### config.mk
export PLATFORM = ihp-sg13g2
export DESIGN_NAME = encoder_8x3_seq
export DESIGN_NICKNAME = d
export VERILOG_FILES = /design/src/rtl/encoder_8x3_seq.sv
export SDC_FILE = /design/constraint.sdc
export NUM_CORES = 1
export LEC_CHECK = 0
export ABC_AREA = 1
export BUFFER_PORTS_ARGS = -buffer_cell sg13g2_buf_4
export CAP_MARGIN = 20
export CORE_MARGIN = 24
export CORE_UTILIZATION = 45
export DETAILED_ROUTE_END_ITERATION = 7
export GPL_ROUTABILITY_DRIVEN = 1
export GPL_TIMING_DRIVEN = 0
export PLACE_DENSITY = 0.73
export SYNTH_ARGS = -nofsm -noshare
export SYNTH_HDL_FRONTEND = slang
export SYNTH_SLANG_ARGS = --single-unit
### constraint.sdc
create_clock -name clk -period 1.7 [get_ports clk]
set_clock_uncertainty 0.15 [all_clocks]
set_input_delay 0 -clock clk [delete_from_list [all_inputs] [get_ports clk]]
set_output_delay 0 -clock clk [all_outputs]
set_load 0.02 [all_outputs]
### src/rtl/encoder_8x3_seq.sv
// Sequential priority encoder: serializes the index of every set request bit, lowest first.
// Latency: first beat one cycle after acceptance; k set bits take k+1 cycles (all-zero takes 2).
// Backpressure: out_ready=0 holds the current beat; no new vector is taken until the burst drains.
module encoder_8x3_seq #(
    parameter int WIDTH = 8,
    parameter int IDX_W = 3
) (
    input  logic             clk,
    input  logic             rst_n,
    input  logic             in_valid,
    output logic             in_ready,
    input  logic [WIDTH-1:0] in_vec,
    output logic             out_valid,
    input  logic             out_ready,
    output logic [IDX_W-1:0] out_idx,
    output logic             out_last,
    output logic             out_none,
    output logic [IDX_W:0]   out_cnt
);

    typedef enum logic [1:0] {
        IDLE  = 2'd0,
        SERVE = 2'd1,
        NONE  = 2'd2
    } state_t;

    state_t           state;
    logic [WIDTH-1:0] pending;
    logic [WIDTH-1:0] low_bit;
    logic [IDX_W-1:0] low_idx;
    logic             single;

    function automatic logic [IDX_W:0] popcount(input logic [WIDTH-1:0] v);
        logic [IDX_W:0] cnt;
        cnt = '0;
        for (int i = 0; i < WIDTH; i++) begin
            cnt = cnt + {{IDX_W{1'b0}}, v[i]};
        end
        return cnt;
    endfunction

    // Scan from the top so the last hit is the lowest set bit.
    always_comb begin
        low_idx = '0;
        for (int i = WIDTH - 1; i >= 0; i--) begin
            if (pending[i]) begin
                low_idx = IDX_W'(i);
            end
        end
    end

    assign low_bit = pending & (~pending + WIDTH'(1));
    assign single  = (pending != '0) && ((pending & (pending - WIDTH'(1))) == '0);

    // Outputs decode only from registered state so consumers see no input-to-output paths.
    assign in_ready  = rst_n && (state == IDLE);
    assign out_valid = (state != IDLE);
    assign out_none  = (state == NONE);
    assign out_idx   = (state == SERVE) ? low_idx : '0;
    assign out_last  = (state == NONE) || ((state == SERVE) && single);

    always_ff @(posedge clk or negedge rst_n) begin
        if (!rst_n) begin
            state   <= IDLE;
            pending <= '0;
            out_cnt <= '0;
        end else begin
            case (state)
                IDLE: begin
                    if (in_valid) begin
                        if (in_vec != '0) begin
                            pending <= in_vec;
                            out_cnt <= popcount(in_vec);
                            state   <= SERVE;
                        end else begin
                            out_cnt <= '0;
                            state   <= NONE;
                        end
                    end
                end
                SERVE: begin
                    if (out_ready) begin
                        pending <= pending & ~low_bit;
                        if (single) begin
                            state <= IDLE;
                        end
                    end
                end
                NONE: begin
                    if (out_ready) begin
                        state <= IDLE;
                    end
                end
                default: begin
                    state   <= IDLE;
                    pending <= '0;
                end
            endcase
        end
    end

endmodule

# Word-level counts from Yosys, hierarchy flattened
# Cells that the tools add are included.
dict set report word_totals {
  register_bits 14
  in_bits 12
  output_inout_bits 11
  wordCells 57
}
dict set report classes {
  n_addsub 9
  eq_ne 7
  mux 20
  n_bitwise 6
  reduce_logical 12
}
# op count
set op_table {}
lappend op_table {{two-way mux 3 bit} 9}
lappend op_table {{AND 8 bit} 3}
lappend op_table {{two-way mux 8 bit} 3}
lappend op_table {{one-hot mux 8 bit (3 select lines)} 1}
lappend op_table {{adder 4 x 1 -> 4 bit} 4}
lappend op_table {{inverter 8 bit} 2}
lappend op_table {{nonzero test 8 bit} 2}
lappend op_table {{two-way mux 2 bit} 5}
lappend op_table {{adder 8 x 1 -> 8 bit (second input constant)} 1}
lappend op_table {{zero test 8 bit} 1}
lappend op_table {{!= test 2 bit (second input constant)} 4}
lappend op_table {{AND reduction 4 bit} 2}
lappend op_table {{subtractor 8 x 1 -> 8 bit (second input constant)} 1}
lappend op_table {{one-hot mux 2 bit (3 select lines)} 1}
lappend op_table {{adder 3 x 1 -> 4 bit} 1}
lappend op_table {{two-way mux 4 bit} 1}
lappend op_table {{adder 2 x 1 -> 3 bit} 1}
lappend op_table {{logical AND 1 bit} 3}
lappend op_table {{adder 1 x 1 -> 2 bit} 1}
lappend op_table {{equality test 2 x 1 -> 1 bit (second input constant)} 1}
lappend op_table {{equality test 2 bit (second input constant)} 1}
lappend op_table {{zero test 2 bit} 1}
lappend op_table {{!= test 2 x 1 -> 1 bit (second input constant)} 1}
lappend op_table {{AND reduction 2 bit} 1}
lappend op_table {{other kinds (3)} 3}

# Longest topological paths before layout
# Gate-level depths: netlist of run 1.
dict set report logic_depth {
  word_depth 9
  depth_mapped 18
  mapped_depth_nobuf 18
}

# Least setup slack after synthesis of run 1
# Ideal clock, no wire load.
dict set report synth_path {
  path_type {register to register}
  from {register pending[0]}
  to {register state[1]}
  setup_ns 0.129
  arrival_time_ns 1.031
  required_time_ns 1.421
  setup_slack_ns 0.391
  path_stages_with_launch 12
  n_path_buf 0
  period_less_slack_ns 1.309
  path_cell_list {dfrbpq_1 -> nor2_1 -> nand2_1 -> inv_1 -> nor2_1 -> nor4_1 -> nand2b_1 -> a21oi_1 -> nand3b_1 -> nand2_1 -> nand3_1 -> o21ai_1}
}
dict set report synth_between {
  elab_chain_cells 6
  elab_cells_between_ends 7
  classes_between {add/sub: 1; eq/ne: 1; bitwise: 1; reduce/logical: 4}
}
# item line_no
set synth_rtl {}
lappend synth_rtl {{start, declared} 28} ;# logic [WIDTH-1:0] pending;
lappend synth_rtl {{start signal, assigned} 72} ;# pending <= in_vec;
lappend synth_rtl {{start signal, assigned} 83} ;# pending <= pending & ~low_bit;
lappend synth_rtl {{subtractor 8 x 1 -> 8 bit} 53} ;# assign single = (pending != '0) && ((pending & (pending - WIDTH'(1))) == '0);
lappend synth_rtl {{AND 8 bit} 53}
lappend synth_rtl {{zero test 8 bit} 53}
lappend synth_rtl {{logical AND 1 bit *} 53}
lappend synth_rtl {{!= test 2 bit (no line) *} --}
lappend synth_rtl {{AND reduction 4 bit (no line) *} --}
lappend synth_rtl {{end signal, assigned} 64} ;# state <= IDLE;
lappend synth_rtl {{end signal, assigned} 74} ;# state <= SERVE;
lappend synth_rtl {{end signal, assigned} 77} ;# state <= NONE;
lappend synth_rtl {{end, declared} 27} ;# state_t state;
# Every way passes the cells marked *; elsewhere a longest branch is shown, timed or not.
# A chain may end at the register's enable or synchronous reset.

# Worst setup path after layout of run 1
dict set report layout_path {
  from {input port in_vec[0]}
  to {register out_cnt[2]}
}
dict set report layout_between {
  elab_chain_cells 8
  elab_cells_between_ends 9
  classes_between {add/sub: 7; mux: 1; reduce/logical: 1}
}
# item line_no
set layout_rtl {}
lappend layout_rtl {{start, declared} 12} ;# input logic [WIDTH-1:0] in_vec,
lappend layout_rtl {{adder 1 x 1 -> 2 bit} 37} ;# cnt = cnt + {{IDX_W{1'b0}}, v[i]};
lappend layout_rtl {{adder 2 x 1 -> 3 bit} 37}
lappend layout_rtl {{adder 3 x 1 -> 4 bit} 37}
lappend layout_rtl {{adder 4 x 1 -> 4 bit (4 in a row)} 37}
lappend layout_rtl {{two-way mux 4 bit *} 71} ;# if (in_vec != '0) begin
lappend layout_rtl {{end signal, assigned} 73} ;# out_cnt <= popcount(in_vec);
lappend layout_rtl {{end, declared} 18} ;# output logic [IDX_W:0] out_cnt
# Marked as above.

==> flow_summary.toml, run 1 <==
[min_path]
hold_depth = 5
hp-start = "in_valid"
hold_path_class = "input port to register"
hold_end = "out_cnt[0]$_DFFE_PN0P_"

[sta]
setup_tns_ns = 0
fmax_ghz = 0.632
slew_viol_final = 0
period_share_pct = 93.0
finalSetupViolCount = 0
worst_pin_slew_ns = 0.278
finalCriticalPeriod_ns = 1.58
slew_headroom_pct = 88.9
finalHoldViolations = 0
drv_fanout = 0

[clock_network]
numCtsBuffers = 3
worstSkewPairLatency_ns = 0.18
cts_tree = "done"
cts.sinks = 14
root_buffer = "buf_2"
clkTransAtPathRegs_ns = 0.08
cts_max_path_buffers = 2
htree_num_levels = 1

[routing]
dr_wl_metal4_um = 79
drt-metal2-wl_um = 2140
wl_metal3_um = 1630
dr.first_iter.drc_count = 91
drtPass1Iterations = 4
ant_nets = 0
post-route-drc-count = 0
via_per_inst = 5.49
postRouteWirelength_um = 3850
wl_per_cell_um = 20.0
vias = 1054

[critical_path]
crit_chain = "dlygate4sd3_1 -> nand2_2 -> nand3_1 -> nand3_1 -> nand3_1 -> and2_1 -> xnor2_1 -> xnor2_1 -> nand3_1 -> nand2_2 -> a21oi_2"
max_stage_delay_ns = 0.42
crit_required_ns = 1.61
crit_type = "input port to register"
r2r-start = "pending[0]$_DFFE_PN0P_"
cpMostUsedCell = "nand3_1"
critPathMaxFanout = 3
rrSetupSlack_ns = 0.17
crit_arrival_ns = 1.49
cp-end-kind = "register"
r2r_cells = 11
startpoint_type = "input port"
rr_endpoint = "state[1]$_DFFE_PN0P_"
cp_slowest_cell = "dlygate4sd3_1"

[synthesis]
ys_seq_area_share_pct = 37.5
ys_ff_latch = 14
synth.distinct_cells = 23
syn_avg_cell_area_um2 = 12.0
synth_nets = 164
yosys_warnings = 1
netlist_instances = 152
syn_area_um2 = 1830

[global_routing]
grt_pass1_wl_um = 6310
grt_max_degree = 9
grt_pass1_vias = 1075
grt_usage_pct = 4.48
antenna_found_initial = 0
overflow = 0

[placement]
gp_congestion = 0.495
place_inst = 179
port_buffers = 22
place_hpwl_um = 3120

[die]
coreArea_um2 = 3830
num_rows = 16
die_w_um = 112
dieArea_um2 = 12500
start_util_pct = 47.8
ios = 23
die_h_um = 112
num_tap_cells = 0

[layout]
fin_cells = 192
nets = 206
n_antenna_cell = 0
final_cell_mix = "26 x inv_1, 26 x nand2_1, 20 x buf_4"
syn2layout_area_growth_pct = 29.7
layout-drive-gt1-share_pct = 20.3

[pwr]
p_leak_nw = 109
ir_worst_vdd_v = 0.0105
power_density_nw_per_um2 = 663

[job]
maxCapViolations = 0

[outcome]
outcome = "finished clean"
## cells in the mapped netlist (all sizes together)
| library cell | number | share of area [%] |
|---|---|---|
| nand2 | 32 | 14 |
| inv | 28 | 8.7 |
| nor2 | 18 | 7.5 |
| dfrbpq | 14 | 37 |
| o21ai | 13 | 6.4 |
| a21oi | 11 | 6.0 |
| nand3 | 9 | 4.5 |
| a22oi | 7 | 4.1 |
| buf | 3 | 1.2 |
| nand2b | 3 | 1.5 |
| nor4 | 3 | 1.8 |
| xnor2 | 3 | 2.4 |
| nor2b | 2 | 0.99 |
| nor3 | 2 | 0.99 |
| a21o | 1 | 0.69 |
| a221oi | 1 | 0.79 |
| and2 | 1 | 0.50 |
| nand3b | 1 | 0.69 |
## timing repair
action | CTS | global route
hold buffers | 9 | 0
gates resized for setup | 0 | 5
setup buffers | 0 | 3
setup endpoints to repair | 0 | 8
endpoints found under the hold margin | 10 | 0
## power breakdown
part	switching (mW)	internal, mW	total, mW
clock network	0.0645	0.0356	0.100
logic	0.443	0.323	0.767
registers	0.0702	0.637	0.708
total	0.578	0.996	1.57
## how the worst max path moves through the flow
stage | to | startpoint | cells after the start | slack, ns
final | out_cnt[2]$_DFFE_PN0P_ | in_vec[0] | 11 | 0.12
after floorplan | state[1]$_DFFE_PN0P_ | pending[0]$_DFFE_PN0P_ | 11 | 0.39
after CTS | out_last | pending[0]$_DFFE_PN0P_ | 10 | 0.09
after detailed placement | state[1]$_DFFE_PN0P_ | pending[0]$_DFFE_PN0P_ | 11 | 0.18
after global routing | out_last | pending[0]$_DFFE_PN0P_ | 10 | -0.002
after global placement | state[1]$_DFFE_PN0P_ | pending[1]$_DFFE_PN0P_ | 11 | 0.22
## routing by layer
metal | vias up | part of all wire, % | track usage, %
Metal4 | 0 | 2.1 | 0
Metal3 | 17 | 42 | 7.02
Metal1 | 582 | - | -
Metal5 | - | 0 | 0
Metal2 | 455 | 56 | 11.4
## sequential cells by signal, indices dropped and copies added (netlist names)
name,flops
state,2
out_cnt,4
pending,8
## critical path: cells and delay by family
kind / cells / cell delay [ns]
buffers and inverters: 1 / 0.42
xor gates and xnor gates: 2 / 0.26
AOI/OAI and AO/OA: 1 / 0.05
and+or+nand+nor: 7 / 0.77
## cells by family after synthesis
| logic type | Yosys count | synth area share, % |
|---|---|---|
| DFF | 14 | 37.5 |
| xor gates and xnor gates | 3 | 2.38 |
| and+or+nand+nor | 71 | 32.1 |
| AOI/OAI and AO/OA | 33 | 18.1 |
| buffers and inverters | 31 | 9.91 |
## final cells by class
| type | instances | area, um^2 |
|---|---|---|
| repair buffers | 37 | 495 |
| inverters | 28 | 160 |
| clock buffers | 3 | 27.2 |
| fillers | 200 | 1460 |
| flip-flops and latches | 14 | 689 |
| plain buffers | 3 | 21.8 |
| multi-input cells | 107 | 982 |
## per-stage QoR
step	power (mW)	instance area [um^2]	hold slack (ns)	utilization, %	setup WS, ns
floorplan	1.16	1830	-0.0535	-	0.391
global placement	1.42	2150	0.0350	56.1	0.221
detailed placement	1.45	2190	0.0368	57.1	0.180
CTS	1.57	2360	0.00707	61.6	0.0856
global route	1.70	2380	0.0298	62.0	-0.00193
finish	1.57	2380	0.0116	62.0	0.119
No activity file was read; power rests on OpenSTA's default activity.
==> run 2, diff against run 1 <==
--- a/config.mk
+++ b/config.mk
@@ -12,7 +12,6 @@
 export CORE_UTILIZATION = 45
 export DETAILED_ROUTE_END_ITERATION = 7
 export GPL_ROUTABILITY_DRIVEN = 1
-export GPL_TIMING_DRIVEN = 0
 export PLACE_DENSITY = 0.73
 export SYNTH_ARGS = -nofsm -noshare
 export SYNTH_HDL_FRONTEND = slang
==> flow_summary.toml, run 2 (same netlist as run 1, synthesis figures left out) <==
[outcome]
outcome = "finished clean"

[placement]
port_buffers = 22
placed_cell_area_um2 = 2160
pre_cts_slack_ns = 0.245
gp_congestion = 0.496
place_inst = 176
place_hpwl_um = 3140

[critical_path]
cp-end-kind = "register"
crit_arrival_ns = 1.42
r2r-start = "pending[0]$_DFFE_PN0P_"
rrSetupSlack_ns = 0.25
startpoint = "in_vec[0]"
critPathMaxFanout = 3
rr_endpoint = "state[1]$_DFFE_PN0P_"
crit_required_ns = 1.61
timing.critical_path.to = "out_cnt[3]$_DFFE_PN0P_"
r2r_cells = 11
startpoint_type = "input port"
crit_type = "input port to register"

[clock_network]
cts.sinks = 14
root_buffer = "buf_2"
numCtsBuffers = 3
clkTransAtPathRegs_ns = 0.08
htree_num_levels = 1
cts_max_path_buffers = 2
worstSkewPairLatency_ns = 0.18
cts_tree = "done"

[layout]
nets = 204
finalCoreUtilization_pct = 61.3
top_register = "pending"
final_cell_mix = "26 x inv_1, 25 x nand2_1, 19 x buf_4"
syn2layout_area_growth_pct = 28.3
n_antenna_cell = 0
layout-drive-gt1-share_pct = 20.0
multi_input_area_um2 = 976
largest_reg_flops = 8
final_cell_area_um2 = 2350
regArea_um2 = 686
reg_top3 = "pending x8, out_cnt x4, state x2"
fin_cells = 190
fill_cells = 228
layout_commonest_cell = "inv_1"

[sta]
fmax_ghz = 0.662
finalCriticalPeriod_ns = 1.51
fin_ws_ns = 0.189
period_share_pct = 88.9
slew_viol_final = 0
finalSetupViolCount = 0
finalHoldViolations = 0
worst_pin_slew_ns = 0.296
setup_tns_ns = 0
slew_headroom_pct = 88.2
rsz0062_at_grt = "false"
drv_fanout = 0

[job]
maxCapViolations = 0

[routing]
drtPass1Iterations = 4
post-route-drc-count = 0
ant_nets = 0
postRouteWirelength_um = 4010
vias = 1076
via_per_inst = 5.66
dr.first_iter.drc_count = 139
wl_per_cell_um = 21.1

[die]
ios = 23
num_rows = 16
die_h_um = 112
die_w_um = 112
dieArea_um2 = 12500
num_tap_cells = 0
coreArea_um2 = 3830
start_util_pct = 47.8

[pwr]
p_leak_nw = 103
combPwrFrac_pct = 48.0
p_sw_uw = 579
power_density_nw_per_um2 = 666
p_sw_share_pct = 37.0
clockPowerShare_pct = 6.7
ir_worst_vdd_v = 0.0167
p_int_uw = 986
seqPwrFrac_pct = 45.3

[global_routing]
overflow = 0
antenna_found_initial = 0
grt_pass1_vias = 1075
top_usage_layer = "Metal2"
grt_pass1_wl_um = 6410
grt_max_degree = 9
use_metal4_pct = 0
grt_usage_pct = 4.55
grt_use_metal2_pct = 12.5
metal3_usage_pct = 6.43

[min_path]
hold_path_class = "input port to register"
## run 2: cell count changes in the layout (fill, tap and decap cells not counted), sizes merged
cell         previous run  this run
buf                    34        31
dlygate4sd2             0         3
dlygate4sd3             9         7
## run 2: timing repair
item / CTS / global route
setup buffers: 0 / 4
hold endpoints to repair: 16 / 0
endpoints found under the setup margin: 0 / 4
resized for setup: 0 / 8
hold buffers: 10 / 0
## run 2: worst max-delay path, stage by stage
cell	delay [ns]
dlygate4sd2_1	0.24
inv_4	0.04
nand2_2	0.06
nand3_1	0.06
buf_2	0.09
nand2_2	0.05
nand2_2	0.04
nand3_1	0.12
and2_2	0.13
xnor2_1	0.13
xnor2_1	0.18
nand3_1	0.19
a21oi_1	0.09
## run 2: worst min path at each step
| stage | start | end | slack [ns] | depth (start not counted) |
|---|---|---|---|---|
| floorplan | rst_n | out_cnt[0]$_DFFE_PN0P_ | -0.05 | 0 |
| global placement | in_vec[0] | pending[0]$_DFFE_PN0P_ | 0.04 | 3 |
| detailed placement | in_vec[0] | pending[0]$_DFFE_PN0P_ | 0.04 | 3 |
| CTS | in_valid | state[1]$_DFFE_PN0P_ | 0.009 | 5 |
| global route | in_valid | state[1]$_DFFE_PN0P_ | 0.04 | 5 |
| finish | in_valid | state[1]$_DFFE_PN0P_ | 0.01 | 5 |
## run 2: cell type report
type	instances	area share (%)
inverter	28	6.80
clock buffer	3	1.16
sequential	14	29.2
timing repair buffer	38	21.3
multi-input combinational	107	41.5
## run 2: metrics by stage
step	hold slack, ns	power (mW)
floorplan	-0.0535	1.16
global placement	0.0380	1.43
detailed placement	0.0391	1.44
CTS	0.00879	1.55
global route	0.0411	1.67
finish	0.0112	1.56
## run 2: metal layers
layer   wire [um]  vias to the layer above
Metal2       2270                      470
Metal4        106                        0
Metal1          -                      576
Metal3       1640                       30
Metal5          0                        -
## run 2: power by group through the flow
stage | sequential, mW | combinational, mW | clock, mW
3_5_place_dp | 0.715 | 0.725 | 0
4_1_cts | 0.706 | 0.744 | 0.103
6_report | 0.709 | 0.751 | 0.105
2_1_floorplan | 0.721 | 0.442 | 0
5_1_grt | 0.719 | 0.834 | 0.115
3_3_place_gp | 0.711 | 0.715 | 0
